The PDK used here is ASAP7 with modified .lib files: the timing, capacitance and power values were changed, while the .lef, .gds and wire RC files are unchanged. All results below are for the modified .lib, and differ from what the original PDK gives.

**config.mk**
```make
export PLATFORM = asap7
export DESIGN_NAME = piso_frame_controller_flat
export DESIGN_NICKNAME = d
export VERILOG_FILES = /design/src/rtl/piso_pkg.sv /design/src/rtl/piso_frame_controller_if.sv /design/src/rtl/piso_shreg.sv /design/src/rtl/piso_frame_controller.sv /design/src/flat_wrapper.sv
export SDC_FILE = /design/constraint.sdc
export NUM_CORES = 1
export LEC_CHECK = 0
export ABC_CLOCK_PERIOD_IN_PS = 385
export BUFFER_PORTS_ARGS = -buffer_cell BUFx4_ASAP7_75t_R
export CORE_AREA = 1.2 1.2 5.3 5.5
export CORNER = TC
export CTS_BUF_LIST = BUFx8_ASAP7_75t_R
export DETAILED_ROUTE_END_ITERATION = 10
export DIE_AREA = 0 0 6.5 6.7
export SETUP_SLACK_MARGIN = 5.0
export SLEW_MARGIN = 5
export SYNTH_ARGS = -nofsm -noshare
export SYNTH_HDL_FRONTEND = slang
export SYNTH_HIERARCHICAL = 1
export SYNTH_MINIMUM_KEEP_SIZE = 0
export SYNTH_SLANG_ARGS = --single-unit
export TC_NLDM_LIB_FILES = /design/modified/asap7sc7p5t_AO_RVT_TT_nldm_211120.lib /design/modified/asap7sc7p5t_INVBUF_RVT_TT_nldm_220122.lib /design/modified/asap7sc7p5t_OA_RVT_TT_nldm_211120.lib /design/modified/asap7sc7p5t_SIMPLE_RVT_TT_nldm_211120.lib /design/modified/asap7sc7p5t_SEQ_RVT_TT_nldm_220123.lib
```
**constraint.sdc**
```tcl
# times in ps, capacitances in fF
create_clock -name i_clk -period 385 [get_ports i_clk]
set_input_delay 19.25 -clock i_clk [delete_from_list [all_inputs] [get_ports i_clk]]
set_output_delay 19.25 -clock i_clk [all_outputs]
set_load 2 [all_outputs]
```
**src/rtl/piso_pkg.sv**
```systemverilog
// Shared definitions for the PISO frame controller: state encodings and a counter-width helper.
package piso_pkg;

    typedef enum logic [1:0] {
        IDLE  = 2'd0,
        SHIFT = 2'd1,
        PAR   = 2'd2,
        GAP   = 2'd3
    } piso_state_e;

    localparam logic [1:0] ST_IDLE  = 2'd0;
    localparam logic [1:0] ST_SHIFT = 2'd1;
    localparam logic [1:0] ST_PAR   = 2'd2;
    localparam logic [1:0] ST_GAP   = 2'd3;

    // Width needed to count 0..n-1, never narrower than one bit.
    function automatic int piso_cnt_w(input int n);
        return (n <= 1) ? 1 : $clog2(n);
    endfunction

endpackage

```
**src/rtl/piso_frame_controller_if.sv**
```systemverilog
// Word-in / serial-out bundle between a word source (master) and the frame controller (slave).
interface piso_frame_controller_if #(
    parameter int WIDTH = 4
);
    logic [WIDTH-1:0] i_data;
    logic             i_valid;
    logic             o_ready;
    logic             i_tick;
    logic             o_sdata;
    logic             o_svalid;
    logic             o_sfirst;
    logic             o_slast;
    logic             o_done;

    modport master (
        output i_data, i_valid, i_tick,
        input  o_ready, o_sdata, o_svalid, o_sfirst, o_slast, o_done
    );

    modport slave (
        input  i_data, i_valid, i_tick,
        output o_ready, o_sdata, o_svalid, o_sfirst, o_slast, o_done
    );
endinterface

```
**src/rtl/piso_shreg.sv**
```systemverilog
// WIDTH-bit shift register: parallel load has priority over a zero-filling right shift; bit 0 is the serial output.
module piso_shreg #(
    parameter int WIDTH = 4
) (
    input  logic             i_clk,
    input  logic             i_rst_n,
    input  logic             load,
    input  logic             shift,
    input  logic [WIDTH-1:0] din,
    output logic             sout
);
    logic [WIDTH-1:0] shreg_reg;
    logic [WIDTH-1:0] shifted;

    genvar gi;
    generate
        for (gi = 0; gi < WIDTH; gi++) begin : g_shift
            if (gi == WIDTH - 1) begin : g_top
                assign shifted[gi] = 1'b0;
            end else begin : g_mid
                assign shifted[gi] = shreg_reg[gi+1];
            end
        end
    endgenerate

    always_ff @(posedge i_clk or negedge i_rst_n) begin
        if (!i_rst_n) begin
            shreg_reg <= '0;
        end else if (load) begin
            shreg_reg <= din;
        end else if (shift) begin
            shreg_reg <= shifted;
        end
    end

    assign sout = shreg_reg[0];
endmodule

```
**src/rtl/piso_frame_controller.sv**
```systemverilog
// Frame sequencer for a PISO shift register: handshake accept, LSB-first shifting on i_tick, framing and idle gap.
// Define PISO_PARITY_EN to append an even-parity bit to every frame.
module piso_frame_controller
    import piso_pkg::*;
#(
    parameter int WIDTH      = 4,
    parameter int GAP_CYCLES = 0
) (
    input  logic                    i_clk,
    input  logic                    i_rst_n,
    piso_frame_controller_if.slave  bus
);
    localparam int CNT_W = $clog2(WIDTH);
    localparam int GAP_W = piso_cnt_w(GAP_CYCLES + 1);
    localparam logic [CNT_W-1:0] BIT_TOP    = CNT_W'(WIDTH - 1);
    localparam logic [GAP_W-1:0] GAP_TOP    = GAP_W'(GAP_CYCLES - 1);
    localparam logic [1:0]       POST_STATE = (GAP_CYCLES > 0) ? ST_GAP : ST_IDLE;

    logic [1:0]       state_reg, state_next;
    logic [CNT_W-1:0] bit_cnt_reg, bit_cnt_next;
    logic [GAP_W-1:0] gap_cnt_reg, gap_cnt_next;
    logic             done_reg;
    logic             frame_end;
    logic             accept;
    logic             shift_en;
    logic             bit_last;
    logic             shreg_bit;
    logic             in_shift;
    logic             in_par;

    assign accept   = bus.i_valid & (state_reg == ST_IDLE);
    assign shift_en = bus.i_tick & (state_reg == ST_SHIFT);
    assign bit_last = (bit_cnt_reg == '0);

    piso_shreg #(.WIDTH(WIDTH)) u_shreg (
        .i_clk   (i_clk),
        .i_rst_n (i_rst_n),
        .load    (accept),
        .shift   (shift_en),
        .din     (bus.i_data),
        .sout    (shreg_bit)
    );

    always_comb begin
        state_next   = state_reg;
        bit_cnt_next = bit_cnt_reg;
        gap_cnt_next = gap_cnt_reg;
        frame_end    = 1'b0;
        case (state_reg)
            ST_IDLE: begin
                if (accept) begin
                    bit_cnt_next = BIT_TOP;
                    state_next   = ST_SHIFT;
                end
            end
            ST_SHIFT: begin
                if (bus.i_tick) begin
                    if (!bit_last) begin
                        bit_cnt_next = bit_cnt_reg - 1'b1;
                    end else begin
`ifdef PISO_PARITY_EN
                        state_next   = ST_PAR;
`else
                        frame_end    = 1'b1;
                        state_next   = POST_STATE;
                        gap_cnt_next = '0;
`endif
                    end
                end
            end
`ifdef PISO_PARITY_EN
            ST_PAR: begin
                if (bus.i_tick) begin
                    frame_end    = 1'b1;
                    state_next   = POST_STATE;
                    gap_cnt_next = '0;
                end
            end
`endif
            ST_GAP: begin
                // Gap timing runs on the clock, not on i_tick.
                if (gap_cnt_reg == GAP_TOP) begin
                    state_next = ST_IDLE;
                end else begin
                    gap_cnt_next = gap_cnt_reg + 1'b1;
                end
            end
            default: state_next = ST_IDLE;
        endcase
    end

    always_ff @(posedge i_clk or negedge i_rst_n) begin
        if (!i_rst_n) begin
            state_reg   <= ST_IDLE;
            bit_cnt_reg <= '0;
            gap_cnt_reg <= '0;
            done_reg    <= 1'b0;
        end else begin
            state_reg   <= state_next;
            bit_cnt_reg <= bit_cnt_next;
            gap_cnt_reg <= gap_cnt_next;
            done_reg    <= frame_end;
        end
    end

    assign in_shift = (state_reg == ST_SHIFT);

`ifdef PISO_PARITY_EN
    logic parity_reg;

    always_ff @(posedge i_clk or negedge i_rst_n) begin
        if (!i_rst_n) begin
            parity_reg <= 1'b0;
        end else if (accept) begin
            parity_reg <= ^bus.i_data;
        end
    end

    assign in_par       = (state_reg == ST_PAR);
    assign bus.o_slast  = in_par;
    assign bus.o_sdata  = (in_shift & shreg_bit) | (in_par & parity_reg);
`else
    assign in_par       = 1'b0;
    assign bus.o_slast  = in_shift & bit_last;
    assign bus.o_sdata  = in_shift & shreg_bit;
`endif

    assign bus.o_ready  = (state_reg == ST_IDLE);
    assign bus.o_svalid = in_shift | in_par;
    assign bus.o_sfirst = in_shift & (bit_cnt_reg == BIT_TOP);
    assign bus.o_done   = done_reg;
endmodule

```
**src/flat_wrapper.sv**
```systemverilog
// flat-port wrapper written by rule: the top's interface ports become plain ports
module piso_frame_controller_flat import piso_pkg::*;
#(
    parameter int WIDTH      = 4,
    parameter int GAP_CYCLES = 0
)
  (i_clk, i_rst_n, bus_i_data, bus_i_valid, bus_i_tick, bus_o_ready, bus_o_sdata, bus_o_svalid, bus_o_sfirst, bus_o_slast, bus_o_done);
  piso_frame_controller_if #(.WIDTH(WIDTH)) bus_i ();
  input  logic i_clk;
  input  logic i_rst_n;
  input wire logic [$bits(bus_i.i_data)-1:0] bus_i_data;
  input wire logic [$bits(bus_i.i_valid)-1:0] bus_i_valid;
  input wire logic [$bits(bus_i.i_tick)-1:0] bus_i_tick;
  output wire logic [$bits(bus_i.o_ready)-1:0] bus_o_ready;
  output wire logic [$bits(bus_i.o_sdata)-1:0] bus_o_sdata;
  output wire logic [$bits(bus_i.o_svalid)-1:0] bus_o_svalid;
  output wire logic [$bits(bus_i.o_sfirst)-1:0] bus_o_sfirst;
  output wire logic [$bits(bus_i.o_slast)-1:0] bus_o_slast;
  output wire logic [$bits(bus_i.o_done)-1:0] bus_o_done;
  assign bus_i.i_data = bus_i_data;
  assign bus_i.i_valid = bus_i_valid;
  assign bus_i.i_tick = bus_i_tick;
  assign bus_o_ready = bus_i.o_ready;
  assign bus_o_sdata = bus_i.o_sdata;
  assign bus_o_svalid = bus_i.o_svalid;
  assign bus_o_sfirst = bus_i.o_sfirst;
  assign bus_o_slast = bus_i.o_slast;
  assign bus_o_done = bus_i.o_done;
  piso_frame_controller #(.WIDTH(WIDTH), .GAP_CYCLES(GAP_CYCLES)) u_core (.i_clk(i_clk), .i_rst_n(i_rst_n), .bus(bus_i));
endmodule
```
**asap7_excerpts/config.mk**
```make
# Some lines of asap7/config.mk
# The design's config.mk overrides what is set with ?=.
export DONT_USE_CELLS          = *x1p*_ASAP7* *xp*_ASAP7*
export DONT_USE_CELLS          += SDF* ICG*
export IO_PLACER_H             ?= M4
export IO_PLACER_V             ?= M5
export MIN_ROUTING_LAYER       ?= M2
export MIN_CLK_ROUTING_LAYER   ?= M4
export MAX_ROUTING_LAYER       ?= M7
```
**asap7_excerpts/tech.lef**
```lef
# Some lines of asap7/lef/asap7_tech_1x_201209.lef
LAYER M1
  TYPE ROUTING ;
  DIRECTION VERTICAL ;
  PITCH 0.036 ;
  WIDTH 0.018 ;
END M1
LAYER M2
  TYPE ROUTING ;
  DIRECTION HORIZONTAL ;
  WIDTH 0.018 ;
  PITCH 0.045 0.036 ;
END M2
LAYER M3
  TYPE ROUTING ;
  DIRECTION VERTICAL ;
  PITCH 0.036 ;
  WIDTH 0.018 ;
END M3
LAYER M4
  TYPE ROUTING ;
  DIRECTION HORIZONTAL ;
  PITCH 0.048 ;
  WIDTH 0.024 ;
END M4
LAYER M5
  TYPE ROUTING ;
  DIRECTION VERTICAL ;
  PITCH 0.048 ;
  WIDTH 0.024 ;
END M5
LAYER M6
  TYPE ROUTING ;
  DIRECTION HORIZONTAL ;
  PITCH 0.064 ;
  WIDTH 0.032 ;
END M6
LAYER M7
  TYPE ROUTING ;
  DIRECTION VERTICAL ;
  PITCH 0.064 ;
  WIDTH 0.032 ;
  TYPE ROUTING ;
  DIRECTION VERTICAL ;
END M7
# Some lines of asap7/lef/asap7sc7p5t_28_R_1x_220121a.lef
SITE asap7sc7p5t
  CLASS CORE ;
  SIZE 0.054 BY 0.270 ;
END asap7sc7p5t
```
**asap7_excerpts/setRC.tcl**
```tcl
# Some lines of asap7/setRC.tcl
# Resistance in kohm and capacitance in fF, per um of wire. Final timing uses extracted values instead.
set_layer_rc -layer M2 -resistance 4.62311E-02 -capacitance 1.84542E-01
set_layer_rc -layer M3 -resistance 3.63251E-02 -capacitance 1.53955E-01
set_layer_rc -layer M4 -resistance 2.03083E-02 -capacitance 1.89434E-01
set_layer_rc -layer M5 -resistance 1.93005E-02 -capacitance 1.71593E-01
set_layer_rc -layer M6 -resistance 1.18619E-02 -capacitance 1.76146E-01
set_layer_rc -layer M7 -resistance 1.25311E-02 -capacitance 1.47030E-01
set_wire_rc -signal -resistance 3.23151E-02 -capacitance 1.73323E-01
set_wire_rc -clock -resistance 5.13971E-02 -capacitance 1.44549E-01
```
**asap7_excerpts/modified/cells.lib**
```liberty
/* Modified .lib (not the original ASAP7 values) */
/* An excerpt, not the whole library; the values are the modified ones that the flow read. Cells:
   for some kinds of gate, the type with the most instances after synthesis of the first run. Some
   cells of the worst setup path after synthesis of the first run are included. Delay tables are
   given for some arcs of that path, cut to the rows and columns near its slews and loads. Where
   several tables fit an arc's edges, the slowest sets its delay; tables that set no delay on this
   path are left out. The other tables are samples, cut to their first index points. Units and
   nominal conditions, the same in each file, are given once. Everything else is left out. */
/* /design/modified/asap7sc7p5t_AO_RVT_TT_nldm_211120.lib (modified) */
library (asap7sc7p5t_AO_RVT_TT_nldm_211120) {
  delay_model : table_lookup;
  capacitive_load_unit (1,ff);
  leakage_power_unit : "1pW";
  time_unit : "1ps";
  voltage_unit : "1V";
  nom_voltage : 0.7;
  lu_table_template (delay_template_7x7_x1) {
    variable_1 : input_net_transition;
    variable_2 : total_output_net_capacitance;
  }
  cell (AO21x1_ASAP7_75t_R) {
    area : 0.08748;
    leakage_power () {
      value : 61.8798;
    }
    pin (Y) {
      direction : output;
      function : "(A1 * A2) + (B)";
      max_capacitance : 46.08;
      timing () {
        related_pin : "B";
        timing_sense : positive_unate;
        timing_type : combinational;
        when : "(!A1 * A2)";
        cell_fall (delay_template_7x7_x1) {
          index_1 ("5, 10, 20");
          index_2 ("0.72, 1.44, 2.88");
          values ( \
            "14.3589, 16.4642, 20.0983", \
            "15.2203, 17.3258, 20.9576", \
            "16.986, 19.0775, 22.7154" \
          );
        }
      }
    }
    pin (A1) {
      direction : input;
      capacitance : 0.417019;
      rise_capacitance : 0.417019;
      fall_capacitance : 0.410609;
    }
    pin (A2) {
      direction : input;
      capacitance : 0.427515;
      rise_capacitance : 0.427515;
      fall_capacitance : 0.427207;
    }
    pin (B) {
      direction : input;
      capacitance : 0.428053;
      rise_capacitance : 0.423382;
      fall_capacitance : 0.428053;
    }
  }
}
/* /design/modified/asap7sc7p5t_INVBUF_RVT_TT_nldm_220122.lib (modified) */
library (asap7sc7p5t_INVBUF_RVT_TT_nldm_211120) {
  lu_table_template (delay_template_7x7_x1) {
    variable_1 : input_net_transition;
    variable_2 : total_output_net_capacitance;
  }
  power_lut_template (power_template_7x7_x1) {
    variable_1 : input_transition_time;
    variable_2 : total_output_net_capacitance;
  }
  cell (BUFx6f_ASAP7_75t_R) {
    area : 0.1458;
    leakage_power () {
      value : 261.934;
    }
    pin (Y) {
      direction : output;
      function : "A";
      max_capacitance : 184.32;
      timing () {
        related_pin : "A";
        timing_sense : positive_unate;
        timing_type : combinational;
        cell_fall (delay_template_7x7_x1) {
          index_1 ("5, 10");
          index_2 ("2.88, 5.76");
          values ( \
            "14.9045, 17.018", \
            "16.6247, 18.74" \
          );
        }
      }
      internal_power () {
        related_pin : "A";
        rise_power (power_template_7x7_x1) {
          index_1 ("5, 10, 20");
          index_2 ("2.88, 5.76");
          values ( \
            "0.796143, 0.832208", \
            "0.779753, 0.813228", \
            "0.756795, 0.784695" \
          );
        }
      }
    }
    pin (A) {
      direction : input;
      capacitance : 0.998382;
      rise_capacitance : 0.997403;
      fall_capacitance : 0.998382;
    }
  }
  cell (INVx1_ASAP7_75t_R) {
    area : 0.04374;
    leakage_power () {
      value : 19.4403;
    }
    pin (Y) {
      direction : output;
      function : "!A";
      max_capacitance : 46.08;
      internal_power () {
        related_pin : "A";
        rise_power (power_template_7x7_x1) {
          index_1 ("5, 10, 20");
          index_2 ("0.72, 1.44");
          values ( \
            "0.138597, 0.142223", \
            "0.13251, 0.135931", \
            "0.130376, 0.132539" \
          );
        }
      }
    }
    pin (A) {
      direction : input;
      capacitance : 0.539337;
      rise_capacitance : 0.539337;
      fall_capacitance : 0.539093;
    }
  }
  cell (INVx4_ASAP7_75t_R) {
    area : 0.08748;
    pin (Y) {
      direction : output;
      function : "!A";
      max_capacitance : 184.32;
      timing () {
        related_pin : "A";
        timing_sense : negative_unate;
        timing_type : combinational;
        cell_rise (delay_template_7x7_x1) {
          index_1 ("40, 80");
          index_2 ("5.76, 11.52");
          values ( \
            "12.9322, 17.9383", \
            "17.4834, 24.4708" \
          );
        }
      }
    }
    pin (A) {
      direction : input;
      capacitance : 2.03271;
      rise_capacitance : 2.03241;
      fall_capacitance : 2.03271;
    }
  }
}
/* /design/modified/asap7sc7p5t_OA_RVT_TT_nldm_211120.lib (modified) */
library (asap7sc7p5t_OA_RVT_TT_nldm_211120) {
  lu_table_template (delay_template_7x7_x1) {
    variable_1 : input_net_transition;
    variable_2 : total_output_net_capacitance;
  }
  cell (OA211x2_ASAP7_75t_R) {
    area : 0.11664;
    leakage_power () {
      value : 74.4696;
    }
    pin (Y) {
      direction : output;
      function : "(A1 * B * C) + (A2 * B * C)";
      max_capacitance : 92.16;
      timing () {
        related_pin : "B";
        timing_sense : positive_unate;
        timing_type : combinational;
        when : "(A1 * A2 * C)";
        cell_fall (delay_template_7x7_x1) {
          index_1 ("5, 10, 20");
          index_2 ("1.44, 2.88");
          values ( \
            "28.4229, 31.6703", \
            "29.8367, 33.1113", \
            "32.51, 35.7688" \
          );
        }
      }
    }
    pin (A1) {
      direction : input;
      capacitance : 0.507616;
      rise_capacitance : 0.502448;
      fall_capacitance : 0.507616;
    }
    pin (A2) {
      direction : input;
      capacitance : 0.537584;
      rise_capacitance : 0.537317;
      fall_capacitance : 0.537584;
    }
    pin (B) {
      direction : input;
      capacitance : 0.409564;
      rise_capacitance : 0.409564;
      fall_capacitance : 0.403051;
    }
    pin (C) {
      direction : input;
      capacitance : 0.420632;
      rise_capacitance : 0.420632;
      fall_capacitance : 0.41169;
    }
  }
}
/* /design/modified/asap7sc7p5t_SIMPLE_RVT_TT_nldm_211120.lib (modified) */
library (asap7sc7p5t_SIMPLE_RVT_TT_nldm_211120) {
  lu_table_template (delay_template_7x7_x1) {
    variable_1 : input_net_transition;
    variable_2 : total_output_net_capacitance;
  }
  cell (AND2x2_ASAP7_75t_R) {
    area : 0.08748;
    leakage_power () {
      value : 79.3866;
    }
    pin (Y) {
      direction : output;
      function : "(A * B)";
      max_capacitance : 92.16;
      timing () {
        related_pin : "B";
        timing_sense : positive_unate;
        timing_type : combinational;
        cell_rise (delay_template_7x7_x1) {
          index_1 ("10, 20, 40");
          index_2 ("1.44, 2.88, 5.76");
          values ( \
            "15.3607, 17.9926, 22.5701", \
            "17.5858, 20.1983, 24.7893", \
            "21.3055, 23.9819, 28.6258" \
          );
        }
      }
    }
    pin (A) {
      direction : input;
      capacitance : 0.386661;
      rise_capacitance : 0.386661;
      fall_capacitance : 0.376082;
    }
    pin (B) {
      direction : input;
      capacitance : 0.421058;
      rise_capacitance : 0.42082;
      fall_capacitance : 0.421058;
    }
  }
  cell (NAND2x1_ASAP7_75t_R) {
    area : 0.08748;
    leakage_power () {
      value : 53.8289;
    }
    pin (Y) {
      direction : output;
      function : "(!A) + (!B)";
      max_capacitance : 46.08;
      timing () {
        related_pin : "B";
        timing_sense : negative_unate;
        timing_type : combinational;
        cell_fall (delay_template_7x7_x1) {
          index_1 ("5, 10, 20");
          index_2 ("0.72, 1.44, 2.88");
          values ( \
            "5.87007, 7.79379, 11.5391", \
            "7.32936, 9.24705, 12.9731", \
            "9.19422, 11.7979, 15.9711" \
          );
        }
      }
    }
    pin (A) {
      direction : input;
      capacitance : 1.0793;
      rise_capacitance : 1.0793;
      fall_capacitance : 1.03983;
    }
    pin (B) {
      direction : input;
      capacitance : 1.07946;
      rise_capacitance : 1.07784;
      fall_capacitance : 1.07946;
    }
  }
  cell (OR3x1_ASAP7_75t_R) {
    area : 0.08748;
    leakage_power () {
      value : 54.3326;
    }
    pin (Y) {
      direction : output;
      function : "(A) + (B) + (C)";
      max_capacitance : 46.08;
      timing () {
        related_pin : "A";
        timing_sense : positive_unate;
        timing_type : combinational;
        cell_rise (delay_template_7x7_x1) {
          index_1 ("5, 10, 20");
          index_2 ("0.72, 1.44, 2.88");
          values ( \
            "9.18024, 11.2918, 15.3047", \
            "10.3365, 12.4441, 16.4633", \
            "12.3202, 14.4329, 18.4565" \
          );
        }
      }
    }
    pin (A) {
      direction : input;
      capacitance : 0.461377;
      rise_capacitance : 0.461377;
      fall_capacitance : 0.459741;
    }
    pin (B) {
      direction : input;
      capacitance : 0.431388;
      rise_capacitance : 0.42256;
      fall_capacitance : 0.431388;
    }
    pin (C) {
      direction : input;
      capacitance : 0.431611;
      rise_capacitance : 0.421959;
      fall_capacitance : 0.431611;
    }
  }
  cell (TIEHIx1_ASAP7_75t_R) {
    area : 0.04374;
    leakage_power () {
      value : 0.447185;
    }
    pin (H) {
      direction : output;
      function : "1";
    }
  }
}
/* /design/modified/asap7sc7p5t_SEQ_RVT_TT_nldm_220123.lib (modified) */
library (asap7sc7p5t_SEQ_RVT_TT_nldm_220123) {
  lu_table_template (delay_template_7x7) {
    variable_1 : input_net_transition;
    variable_2 : total_output_net_capacitance;
  }
  power_lut_template (passive_power_template_7x1) {
    variable_1 : input_transition_time;
  }
  cell (DFFASRHQNx1_ASAP7_75t_R) {
    area : 0.37908;
    leakage_power () {
      value : 196.217;
    }
    pin (QN) {
      direction : output;
      function : "IQN";
      max_capacitance : 46.08;
      timing () {
        related_pin : "CLK";
        timing_sense : non_unate;
        timing_type : rising_edge;
        cell_fall (delay_template_7x7) {
          index_1 ("5, 10");
          index_2 ("2.88, 5.76, 11.52");
          values ( \
            "52.4286, 62.9033, 79.7628", \
            "53.7774, 64.2521, 81.1153" \
          );
        }
      }
    }
    pin (CLK) {
      direction : input;
      capacitance : 0.425867;
      rise_capacitance : 0.425867;
      fall_capacitance : 0.424208;
      internal_power () {
        when : "(!D * !RESETN * !SETN * !QN)";
        rise_power (passive_power_template_7x1) {
          index_1 ("5, 10");
          values ( \
            "0.261674, 0.258826" \
          );
        }
      }
    }
    pin (D) {
      direction : input;
      capacitance : 0.516745;
      rise_capacitance : 0.516745;
      fall_capacitance : 0.514055;
    }
    pin (RESETN) {
      direction : input;
      capacitance : 0.680607;
      rise_capacitance : 0.680607;
      fall_capacitance : 0.678338;
    }
    pin (SETN) {
      direction : input;
      capacitance : 0.993094;
      rise_capacitance : 0.991061;
      fall_capacitance : 0.993094;
    }
    ff (IQN,IQNN) {
      clear : "!SETN";
      clocked_on : "CLK";
      next_state : "!D";
      preset : "!RESETN";
    }
  }
}
```
Results with the modified .lib:
## Yosys cells after proc, flatten, opt, wreduce, memory -nomap -nowiden

Cells that the tools add are included.
Widths: inputs -> output; s select.

| storage, ports and cells | value |
|---|---|
| logic and storage cells | 46 |
| input bits | 8 |
| register bits after elaboration | 10 |

| cells by class | value |
|---|---|
| add/sub/neg operators | 2 |
| reductions and logical operators | 8 |
| bitwise operators | 5 |
| equal/unequal tests | 8 |
| muxes and demuxes | 18 |

Operators with widths:

| cell | count |
|---|---|
| $mux 2 | 7 |
| $mux 4 | 2 |
| $reduce_and 4->1 | 2 |
| $mux 1 | 6 |
| $ne 2x1->1 const B | 3 |
| $pmux 2 s3 | 1 |
| $reduce_bool 2->1 | 3 |
| $and 1x1->1 | 5 |
| $eq 2x2->1 const B | 2 |
| $logic_not 2->1 | 2 |
| $ne 2x2->1 const B | 2 |
| $pmux 2 s2 | 1 |
| $reduce_and 3->1 | 1 |
| $eq 2x1->1 const B | 1 |
| $pmux 1 s2 | 1 |
| $sub 2x1->2 const B | 1 |
| $add 1x1->1 const B | 1 |

## Depth between registers and ports, before layout

Gate-level depths: netlist of the first run.

| logic depth | value |
|---|---|
| depth in word-level cells | 4 |
| mapped depth | 7 |

## Hierarchy

The synthesis of the first run kept the hierarchy.

By module, submodules not included:

| module | area each (um^2) | cells each | sequential area each (um^2) | times used |
|---|---|---|---|---|
| piso_shreg | 3.412 | 24 | 1.516 | 1 |
| piso_frame_controller | 3.164 | 23 | 1.516 | 1 |

## Least setup slack after synthesis of the first run

Ideal clock, no wire load.

| timing | value |
|---|---|
| kind | register -> register |
| start | reg u_core.state_reg[0] |
| end | reg u_core.u_shreg.shreg_reg[2] |
| library setup time | 5.7 ps |
| path slack | 207.5 ps |
| clock period less this slack | 177.5 ps |
| arrival | 171.8 ps |
| cell stages (with the launch flop) | 8 |
| required time | 379.3 ps |
| cells stage by stage | DFFASRHQNx1 -> INVx4 -> AND2x2 -> BUFx6f -> NAND2x1 -> OA211x2 -> AO21x1 -> BUFx6f |

| on the way | value |
|---|---|
| word-level cells in the longest chain between the ends | 3 |
| elaborated cells between the ends (all ways) | 6 |
| those cells by class | 1 x eq/ne; 1 x mux; 2 x bitwise; 2 x reduce/logical |

Ends and longest elaborated chain:

| item | RTL line | text |
|---|---|---|
| start: declaration | piso_frame_controller.sv:19 | `logic [1:0] state_reg, state_next;` |
| start signal: assignment | piso_frame_controller.sv:99 | `state_reg <= state_next;` |
| $eq 2x1->1 | - |  |
| net bus_o_svalid | flat_wrapper.sv:16 | `output wire logic [$bits(bus_i.o_svalid)-1:0] bus_o_svalid;` |
| $and 1x1->1 | piso_frame_controller.sv:32 | `assign shift_en = bus.i_tick & (state_reg == ST_SHIFT);` |
| net u_core.shift_en | piso_frame_controller.sv:25 | `logic shift_en;` |
| $reduce_bool 2->1 (no line) | - |  |
| end signal: assignment | piso_shreg.sv:30 | `shreg_reg <= din;` |
| end signal: assignment | piso_shreg.sv:32 | `shreg_reg <= shifted;` |
| end: declaration | piso_shreg.sv:12 | `logic [WIDTH-1:0] shreg_reg;` |

The timed path passes the listed nets, and every way through them passes these cells.
A chain may end at the register's enable or synchronous reset.

## Worst setup path after layout of the first run

| timing | value |
|---|---|
| start | reg u_core.state_reg[0] |
| end | out bus_o_slast |

| on the way | value |
|---|---|
| word-level cells in the longest chain between the ends | 2 |

Ends and longest elaborated chain:

| item | RTL line | text |
|---|---|---|
| $eq 2x1->1 | piso_frame_controller.sv:106 | `assign in_shift = (state_reg == ST_SHIFT);` |
| $and 1x1->1 | piso_frame_controller.sv:124 | `assign bus.o_slast = in_shift & bit_last;` |
| end: declaration | flat_wrapper.sv:18 | `output wire logic [$bits(bus_i.o_slast)-1:0] bus_o_slast;` |

No other way between the ends.

## Cells and area after synthesis of the first run, for the excerpt's cell types

Cells by type:

| cell type | count | area of all instances (um^2) |
|---|---|---|
| DFFASRHQNx1 | 8 | 3.033 |
| INVx1 | 8 | 0.350 |
| BUFx6f | 5 | 0.729 |
| OA211x2 | 3 | 0.350 |
| AND2x2 | 3 | 0.262 |
| AO21x1 | 3 | 0.262 |
| NAND2x1 | 3 | 0.262 |
| OR3x1 | 2 | 0.175 |
| TIEHIx1 | 2 | 0.087 |
| INVx4 | 1 | 0.087 |
| types not in the excerpt (6) | 9 | 0.977 |
| all cells | 47 | 6.576 |

## Worst setup path after synthesis of the first run, arc by arc

Ideal clock, no wire load.

| launch | value |
|---|---|
| kind | register -> register |
| clock arrival at the launching flip-flop | 0.0 ps |

Arcs:

| cell type | pins | edges | slew at the input (ps) | load (fF) | arc delay (ps) |
|---|---|---|---|---|---|
| DFFASRHQNx1 | CLK to QN | rise to fall | 0.0 | 5.61 | 61.0 |
| INVx4 | A to Y | fall to rise | 43.3 | 6.58 | 14.0 |
| AND2x2 | B to Y | rise to rise | 16.2 | 1.00 | 15.9 |
| BUFx6f | A to Y | rise to rise | 7.3 | 5.84 | 16.9 |
| NAND2x1 | B to Y | rise to fall | 12.1 | 0.40 | 6.8 |
| OA211x2 | B to Y | fall to fall | 7.7 | 0.43 | 26.9 |
| AO21x1 | B to Y | fall to fall | 9.8 | 1.00 | 16.0 |
| BUFx6f | A to Y | fall to fall | 8.1 | 0.51 | 14.2 |

| end of the path | value |
|---|---|
| arrival | 171.8 ps |
| required time | 379.3 ps |
| path slack | 207.5 ps |

Results with the modified .lib:
==> metrics, run 1 <==
Post-synth top flop=DFFASRHQNx1; Net Switching=0.0491 mW; CP Cell Sequence=INVx4, AND3x1, BUFx4; Root Driver=BUFx8; WL/cell=1.16 um; Synth top cells by count=8 x DFFASRHQNx1, 8 x INVx1, 5 x BUFx6f; CTS clk-pin slew, worst paths=9 ps; max-cap violations=0; Post-synth ARST share=1.00; top cells by area, synth=DFFASRHQNx1 46%, BUFx6f 11%, INVx1 5.3%, OA211x2 5.3%, AND2x2 4.0%; Final Hold Violating Endpoints=0; Initial Util=0.401; GRT overflow=0; critical path endpoint category=output pin; die area=43.6 um2; DRT Pass-1 Iters=2; sequential element share of the synthesized area=0.461; post-route antenna net violation count=0; sequential power share=0.272; # clock sinks=8; Buf/Inv on CP=2; setup bufs post-CTS=0; share of layout cells above drive strength 1=0.394; Yosys cell types=16; maximum fanout along the worst path=9; Total GRT Usage=0.0375; vias in the first global route=447; synthesized flop and latch total=8; switching share of power=0.250; I/O pin total=14; Final Skew=0.618 ps; first-pass GRT wire length=196 um; CTS resizes=0; DRT Wirelength=111 um; residual DRC count=0; Non-Filler Instances=96; Crit path required time=366 ps; Critical Path AT=152 ps; routed vias=437; CTS Buf Count=3; period utilization=0.445; largest net degree at the start of global routing=10; Worst-Margin Slew=43.5 ps; Clk network pwr share=0.256; Post-layout nets=76; core area=16.4 um2; Slowest-stage cell, CP=DFFASRHQNx1; status=completed; Min Clock Period, post-route=171 ps; CTS tree=done; Filler cells=100; mapped cell area=6.58 um2; worst skew pair latency=38 ps; area growth from synthesis to layout=36.6%; Yosys top cell area share=0.461; via/cell ratio=4.55; Worst Setup Start Kind=flop; static leakage=3.69 nW; Final Wtd Congestion=0.452; Hold Crit Class=primary input to flop; Reg-to-Reg Start=u_core/state_reg[0]; # setup viols final=0; Port Buffers=13; YS warnings=34; Mapped Avg Cell Area=0.140 um2; Slew Limit Fails=0; fmax=5.84 GHz; CP startpoint=u_core/state_reg[0]; crit-path leading delay family=flip-flops; P_int=0.147 mW; Max VDD drop=5160 uV; fin util=0.548; Rows=15; n_diodes=0; Worst Slack Setup Final=214 ps; estimated wirelength of the detail-placed design=87.7 um; Max clock buf depth=2; crit-path max cell delay=59 ps; CTS H-Tree Depth=1; kind of critical path=flop to output pin; Die H=6.70 um; number of flip-flops in the largest register=4; initial DRC count=1; setup TNS=0 ps; Hold Path Origin=bus_i_data[1]; leading area contributor after synthesis=DFFASRHQNx1; Power Density=21800 nW/um2; RSZ-0062 raised after global routing=no; Cells after DPL=91; final hold slack=4.32 ps; Comb power frac=0.472; slew margin rel.=0.864; pre-CTS WS=231 ps; Synth Instances=47; chip width=6.50 um
==> cells by family after synthesis <==
| logic type | synth area share |
|---|---|
| other | 0.0133 |
| and+or+nand+nor | 0.164 |
| DFF | 0.461 |
| buffers and inverters | 0.177 |
| AOI/OAI and AO/OA | 0.184 |
==> layer usage <==
| metal | vias to the layer above | wire length [um] | track usage |
|---|---|---|---|
| M7 | - | 0 | 0 |
| M6 | 0 | 0 | 0 |
| M5 | 0 | 7 | 0.0206 |
| M4 | 9 | 11 | 0.0242 |
| M3 | 26 | 50 | 0.0625 |
| M2 | 224 | 42 | 0.0798 |
| M1 | 178 | - | - |
==> power groups by stage <==
stage	Combinational (mW)	Sequential, mW	Clock, mW
floorplan	0.0938	0.0534	0
global placement	0.0924	0.0537	0
detailed placement	0.0928	0.0540	0
CTS	0.0935	0.0536	0.0504
global route	0.0977	0.0549	0.0515
finish	0.0926	0.0534	0.0502
==> placed cells by master (no fill, tap or decap), types with 2 or more instances in the layout <==
cell type,n
BUFx8,3
TIEHIx1,8
DFFASRHQNx1,8
AND3x1,2
AND2x2,3
INVx1,8
OR3x1,2
AOI21x1,2
NAND2x1,3
AO21x1,3
OA211x2,3
BUFx4,13
AND4x1,2
BUFx2,2
==> area by class of cell <==
cell class	instances	area, um2	area share
tie cells	8	0.350	0.0390
repair buffers	15	1.47	0.164
multi-input cells	23	2.29	0.255
well taps	30	0.875	0.0974
flip-flops and latches	8	3.03	0.338
inverters	9	0.437	0.0487
clock buffers	3	0.525	0.0584
==> what timing repair did <==
item,in CTS,in global routing
endpoints found under the setup margin,0,0
hold buffers,2,0
hold endpoints to repair,8,0
==> through the flow <==
| stage | power, mW | area [um2] |
|---|---|---|
| 6_report | 0.196 | 8.98 |
| 4_1_cts | 0.198 | 8.98 |
| 3_3_place_gp | 0.146 | 8.31 |
| 3_5_place_dp | 0.147 | 8.31 |
| 5_1_grt | 0.204 | 8.98 |
| 2_1_floorplan | 0.147 | 6.84 |
==> worst paths after layout <==
kind	to	slack, ps	cells after the start
worst min-delay path	u_core/u_shreg/shreg_reg[1]	4	2
min in group asynchronous	u_core/bit_cnt_reg[1]	18	3
worst max register to register	u_core/u_shreg/shreg_reg[2]	232	5
worst min register to register	u_core/bit_cnt_reg[1]	50	1
max in group asynchronous	u_core/bit_cnt_reg[0]	357	3
worst max-delay path	bus_o_slast	214	3
No activity file was read; power rests on OpenSTA's default activity.
==> inputs of run 2 (changes only) <==
--- a/config.mk
+++ b/config.mk
@@ -5,13 +5,14 @@
 export SDC_FILE = /design/constraint.sdc
 export NUM_CORES = 1
 export LEC_CHECK = 0
-export ABC_CLOCK_PERIOD_IN_PS = 385
+export ABC_CLOCK_PERIOD_IN_PS = 140
 export BUFFER_PORTS_ARGS = -buffer_cell BUFx4_ASAP7_75t_R
 export CORE_AREA = 1.2 1.2 5.3 5.5
 export CORNER = TC
 export CTS_BUF_LIST = BUFx8_ASAP7_75t_R
 export DETAILED_ROUTE_END_ITERATION = 10
 export DIE_AREA = 0 0 6.5 6.7
+export PLACE_DENSITY = 0.67
 export SETUP_SLACK_MARGIN = 5.0
 export SLEW_MARGIN = 5
 export SYNTH_ARGS = -nofsm -noshare
==> constraint.sdc (replaced) <==
# times in ps, capacitances in fF
create_clock -name i_clk -period 140 [get_ports i_clk]
set_input_delay 7 -clock i_clk [delete_from_list [all_inputs] [get_ports i_clk]]
set_output_delay 7 -clock i_clk [all_outputs]
set_load 2 [all_outputs]
Results with the modified .lib:
==> run 2 against run 1 <==
  * The flow now finishes with violations (setup timing)
  * Sequential power rose to 2.7 times the previous value
  * Global-route usage rose by 0.79 points
  * Sequential share of layout area down 6.5 points
  * Combinational power rose to 5.0 times the previous value
  * Routed wire length is 25% higher
  * Count of clock-buffer cells in the layout is the same
  * Flip-flop and latch count unchanged
  * Critical path type unchanged
==> metrics, run 2 (synthesis gave the netlist of run 1 again) <==
fin util=0.678; # setup viols final=12; Crit path required time=133 ps; die area=43.6 um2; crit-path max cell delay=55 ps; vias in the first global route=512; CTS tree=done; Initial Util=0.401; Register Area=3.03 um2; Worst Slack Setup Final=-22.0 ps; critical path endpoint category=output pin; slew margin rel.=0.876; Critical Path AT=155 ps; number of flip-flops in the largest register=4; Port Buffers=13; CP Cell Sequence=BUFx3, OR3x1, INVx1, BUFx6f; Root Driver=BUFx8; Worst Setup Start Kind=flop; n_diodes=0; maximum fanout along the worst path=3; fmax=6.17 GHz; Slowest-stage cell, CP=DFFASRHQNx1; static leakage=5.99 nW; Die H=6.70 um; via/cell ratio=4.62; Slew Limit Fails=0; final hold slack=4.97 ps; post-route antenna net violation count=0; CTS Buf Count=3; failing checks=setup timing; CTS H-Tree Depth=1; GRT overflow=0; max-cap violations=0; # clock sinks=8; period utilization=1.16; CP startpoint=u_core/state_reg[0]; chip width=6.50 um; area of the multi-input gates=2.41 um2; Final Hold Violating Endpoints=0; Max VDD drop=20100 uV; Post-layout nets=91; Filler cells=88; R2R Setup Slk=-13 ps; largest net degree at the start of global routing=9; estimated wirelength of the detail-placed design=94.3 um; worst skew pair latency=38 ps; first-pass GRT wire length=226 um; RR Endpoint=u_core/bit_cnt_reg[0]; Worst R2R Path Depth=6; Rows=15; DRT Pass-1 Iters=2; Final Skew=0.686 ps; area growth from synthesis to layout=69.2%; initial DRC count=11; Min Clock Period, post-route=162 ps; Total GRT Usage=0.0454; Max clock buf depth=2; share of layout cells above drive strength 1=0.506; kind of critical path=flop to output pin; Hold Crit Class=primary input to asynchronous set/reset pin; core area=16.4 um2; RSZ-0062 raised after global routing=yes; I/O pin total=14; DRT Wirelength=139 um; CTS clk-pin slew, worst paths=9 ps; most common cell after layout, fill and taps aside=BUFx6f; WL/cell=1.25 um; residual DRC count=0; Reg-to-Reg Start=u_core/state_reg[0]; Worst-Margin Slew=39.5 ps; Power Density=67000 nW/um2; end of the critical path=bus_o_sfirst; Tot Pwr=0.745 mW; status=finished with violations; routed vias=513; Final Wtd Congestion=0.450
[run 2: cell count changes in the layout (fill, tap and decap cells not counted), sizes merged]
| cell | change |
|---|---|
| BUF | +15 |
[run 2: worst max-delay path, delay by kind of cell, from the launching register on]
family / cells / cell delay (ps)
DFF: 1 / 55
and+or+nand+nor: 1 / 18
buffers and inverters: 3 / 44
[run 2: final cells by class]
cell class | instances | share of cell area
timing repair buffer | 30 | 0.315
sequential | 8 | 0.273
multi-input combinational | 23 | 0.216
tap | 30 | 0.0786
clock buffer | 3 | 0.0472
inverter | 9 | 0.0393
tie | 8 | 0.0315
[run 2: power by group]
| part | internal, mW | leakage [nW] | switching, mW |
|---|---|---|---|
| Clock | 0.115 | 0.458 | 0.0230 |
| Sequential | 0.115 | 0.949 | 0.0310 |
| Combinational | 0.352 | 4.58 | 0.110 |
| Total | 0.581 | 5.99 | 0.164 |
[run 2: worst min path at each step]
stage / start / end / slack (ps) / cells after the start
floorplan: i_rst_n / u_core/bit_cnt_reg[0] / -10 / 0
global placement: i_rst_n / u_core/u_shreg/shreg_reg[0] / 13 / 1
detailed placement: i_rst_n / u_core/u_shreg/shreg_reg[0] / 13 / 1
CTS: i_rst_n / u_core/u_shreg/shreg_reg[0] / 6 / 3
global route: bus_i_data[1] / u_core/u_shreg/shreg_reg[1] / 7 / 3
finish: i_rst_n / u_core/u_shreg/shreg_reg[1] / 5 / 3
[run 2: per-layer routing]
layer	vias to the layer above	track usage	wire [um]
M4	12	0.0155	9
M7	-	0	0
M6	0	0	0
M1	208	-	-
M3	30	0.0877	69
M5	0	0.0370	10
M2	263	0.0851	49
[run 2: per-stage QoR]
stage	setup TNS [ps]	setup WS [ps]	instance area [um2]	std cells
after floorplan	-108	-34.5	7.01	53
final	-138	-22.0	11.1	111
after global routing	-198	-26.9	11.1	111
after CTS	-93.1	-22.3	10.6	108
after detailed placement	0	7.05	8.63	94
after global placement	0	8.20	8.63	94
[run 2: timing repair]
item                       CTS  global route
setup endpoints to repair    5            13
resized for setup           17             9
pin swaps                    1             1
setup buffers                3             4
hold buffers                 8             0
hold endpoints to repair    15             0
cloned                       0             0
==> inputs of run 3 (changes only) <==
--- a/config.mk
+++ b/config.mk
@@ -6,15 +6,14 @@
 export NUM_CORES = 1
 export LEC_CHECK = 0
 export ABC_CLOCK_PERIOD_IN_PS = 140
-export BUFFER_PORTS_ARGS = -buffer_cell BUFx4_ASAP7_75t_R
 export CORE_AREA = 1.2 1.2 5.3 5.5
 export CORNER = TC
 export CTS_BUF_LIST = BUFx8_ASAP7_75t_R
 export DETAILED_ROUTE_END_ITERATION = 10
 export DIE_AREA = 0 0 6.5 6.7
-export PLACE_DENSITY = 0.67
+export DONT_BUFFER_PORTS = 1
 export SETUP_SLACK_MARGIN = 5.0
-export SLEW_MARGIN = 5
+export SLEW_MARGIN = 20
 export SYNTH_ARGS = -nofsm -noshare
 export SYNTH_HDL_FRONTEND = slang
 export SYNTH_HIERARCHICAL = 1
Results with the modified .lib:
==> run 3 against run 2 <==
  * The flow finishes with violations (hold timing, setup timing)
  * Sequential power is essentially flat
  * Core utilization shrank 11 points
  * Die area is the same
  * Critical path type unchanged
  * Critical endpoint unchanged
  * Highest routed layer unchanged
==> metrics, run 3 (synthesis gave the netlist of run 1 again) <==
n_diodes=0; Crit path required time=133 ps; switching share of power=0.260; Worst Setup Start Kind=flop; initial DRC count=7; # setup viols final=3; GRT overflow=0; Min Clock Period, post-route=151 ps; most frequent cells in the layout=15 x BUFx2, 8 x DFFASRHQNx1, 8 x TIEHIx1; final hold slack=-0.302 ps; Final Skew=0.494 ps; Tot Pwr=0.558 mW; DRT Wirelength=129 um; post-route antenna net violation count=0; Reg-to-Reg Start=u_core/state_reg[0]; Root Driver=BUFx8; RR Endpoint=u_core/u_shreg/shreg_reg[1]; routed vias=491; Slew Limit Fails=0; estimated wirelength of the detail-placed design=86.5 um; # clock sinks=8; Initial Util=0.401; maximum fanout along the worst path=3; max-cap violations=0; Hold Crit Class=primary input to asynchronous set/reset pin; WL M4=6 um; slew margin rel.=0.876; Critical Path AT=144 ps; first-pass GRT wire length=204 um; Total GRT Usage=0.0396; CTS H-Tree Depth=1; Worst-Margin Slew=39.6 ps; I/O pin total=14; R2R Setup Slk=5 ps; via/cell ratio=4.86; largest net degree at the start of global routing=9; Max clock buf depth=2; area growth from synthesis to layout=42.3%; Die H=6.70 um; share of layout cells above drive strength 1=0.465; chip width=6.50 um; Final Hold Violating Endpoints=8; kind of critical path=flop to output pin; number of flip-flops in the largest register=4; Net Switching=0.145 mW; Max VDD drop=20500 uV; Clk network pwr share=0.250; core area=16.4 um2; Worst R2R Path Depth=5; CTS clk-pin slew, worst paths=10 ps; Comb power frac=0.490; failing checks=hold timing, setup timing; residual DRC count=0; die area=43.6 um2; Worst Slack Setup Final=-10.6 ps; vias in the first global route=479; P_int=0.413 mW; M3 routed WL=63 um; static leakage=3.93 nW; Power Density=59600 nW/um2; CTS Buf Count=3; Post-layout nets=81; period utilization=1.08; RSZ-0062 raised after global routing=yes; status=finished with violations; Final Wtd Congestion=0.448; fmax=6.64 GHz; CTS tree=done; Rows=15; wl on M2=49 um; most common cell after layout, fill and taps aside=BUFx2; critical path endpoint category=output pin; WL/cell=1.28 um; setup TNS=-22.6 ps; worst skew pair latency=38 ps; fin util=0.571; pre-CTS WS=6.67 ps; DRT Pass-1 Iters=2; sequential power share=0.261; Port Buffers=0
run 3: changes by cell type in the layout (fill, tap and decap cells not counted):
cell / change
INVx1: -1
AND3x2: +1
BUFx3: +1
BUFx2: +7
BUFx6f: -9
AND3x1: -1
BUFx4: -8
INVx2: +1
BUFx12f: -1
run 3: how the worst max path moves through the flow:
| stage | start | end | slack [ps] | cells past startpoint |
|---|---|---|---|---|
| 3_5_place_dp | u_core/state_reg[0] | u_core/u_shreg/shreg_reg[1] | 7 | 4 |
| 2_1_floorplan | u_core/state_reg[0] | u_core/u_shreg/shreg_reg[2] | -34 | 7 |
| 4_1_cts | u_core/state_reg[0] | bus_o_sfirst | -11 | 3 |
| 3_3_place_gp | u_core/state_reg[0] | u_core/u_shreg/shreg_reg[1] | 7 | 4 |
| 6_report | u_core/state_reg[0] | bus_o_sfirst | -11 | 3 |
| 5_1_grt | u_core/state_reg[0] | bus_o_sfirst | -14 | 3 |
run 3: layout make-up:
| class | count | area, um2 |
|---|---|---|
| repair buffers | 20 | 1.71 |
| inverters | 9 | 0.452 |
| fillers | 92 | 7.04 |
| well taps | 30 | 0.875 |
| clock buffers | 3 | 0.525 |
| multi-input cells | 23 | 2.42 |
| flip-flops and latches | 8 | 3.03 |
| tie cells | 8 | 0.350 |
run 3: power by group through the flow:
stage                     combinational (mW)  clock (mW)  sequential [mW]
after floorplan                        0.270           0            0.147
after global placement                 0.226           0            0.145
after detailed placement               0.227           0            0.146
after CTS                              0.263       0.139            0.144
after global routing                   0.285       0.144            0.150
final                                  0.273       0.139            0.146
run 3: stage by stage:
step,std cells,area [um2]
4_1_cts,100,9.26
3_3_place_gp,82,7.45
2_1_floorplan,53,7.01
6_report,101,9.36
5_1_grt,101,9.36
3_5_place_dp,82,7.45
run 3: timing repair:
action / CTS / global route
cloned: 0 / 0
pin swaps: 2 / 1
setup buffers: 0 / 1
endpoints found under the hold margin: 16 / 0
resized for setup: 3 / 1
endpoints found under the setup margin: 4 / 7
hold buffers: 15 / 0
run 3: critical path, cell delays in order, from the launching register on:
cell	delay, ps
DFFASRHQNx1	54
BUFx3	25
OR3x1	20
INVx2	6
run 3: per-layer routing:
layer	GRT usage	up-vias	part of all wire
M4	0.0107	10	0.047
M7	0	-	0
M5	0.0298	0	0.078
M1	-	188	-
M6	0	0	0
M3	0.0724	31	0.49
M2	0.0833	262	0.38
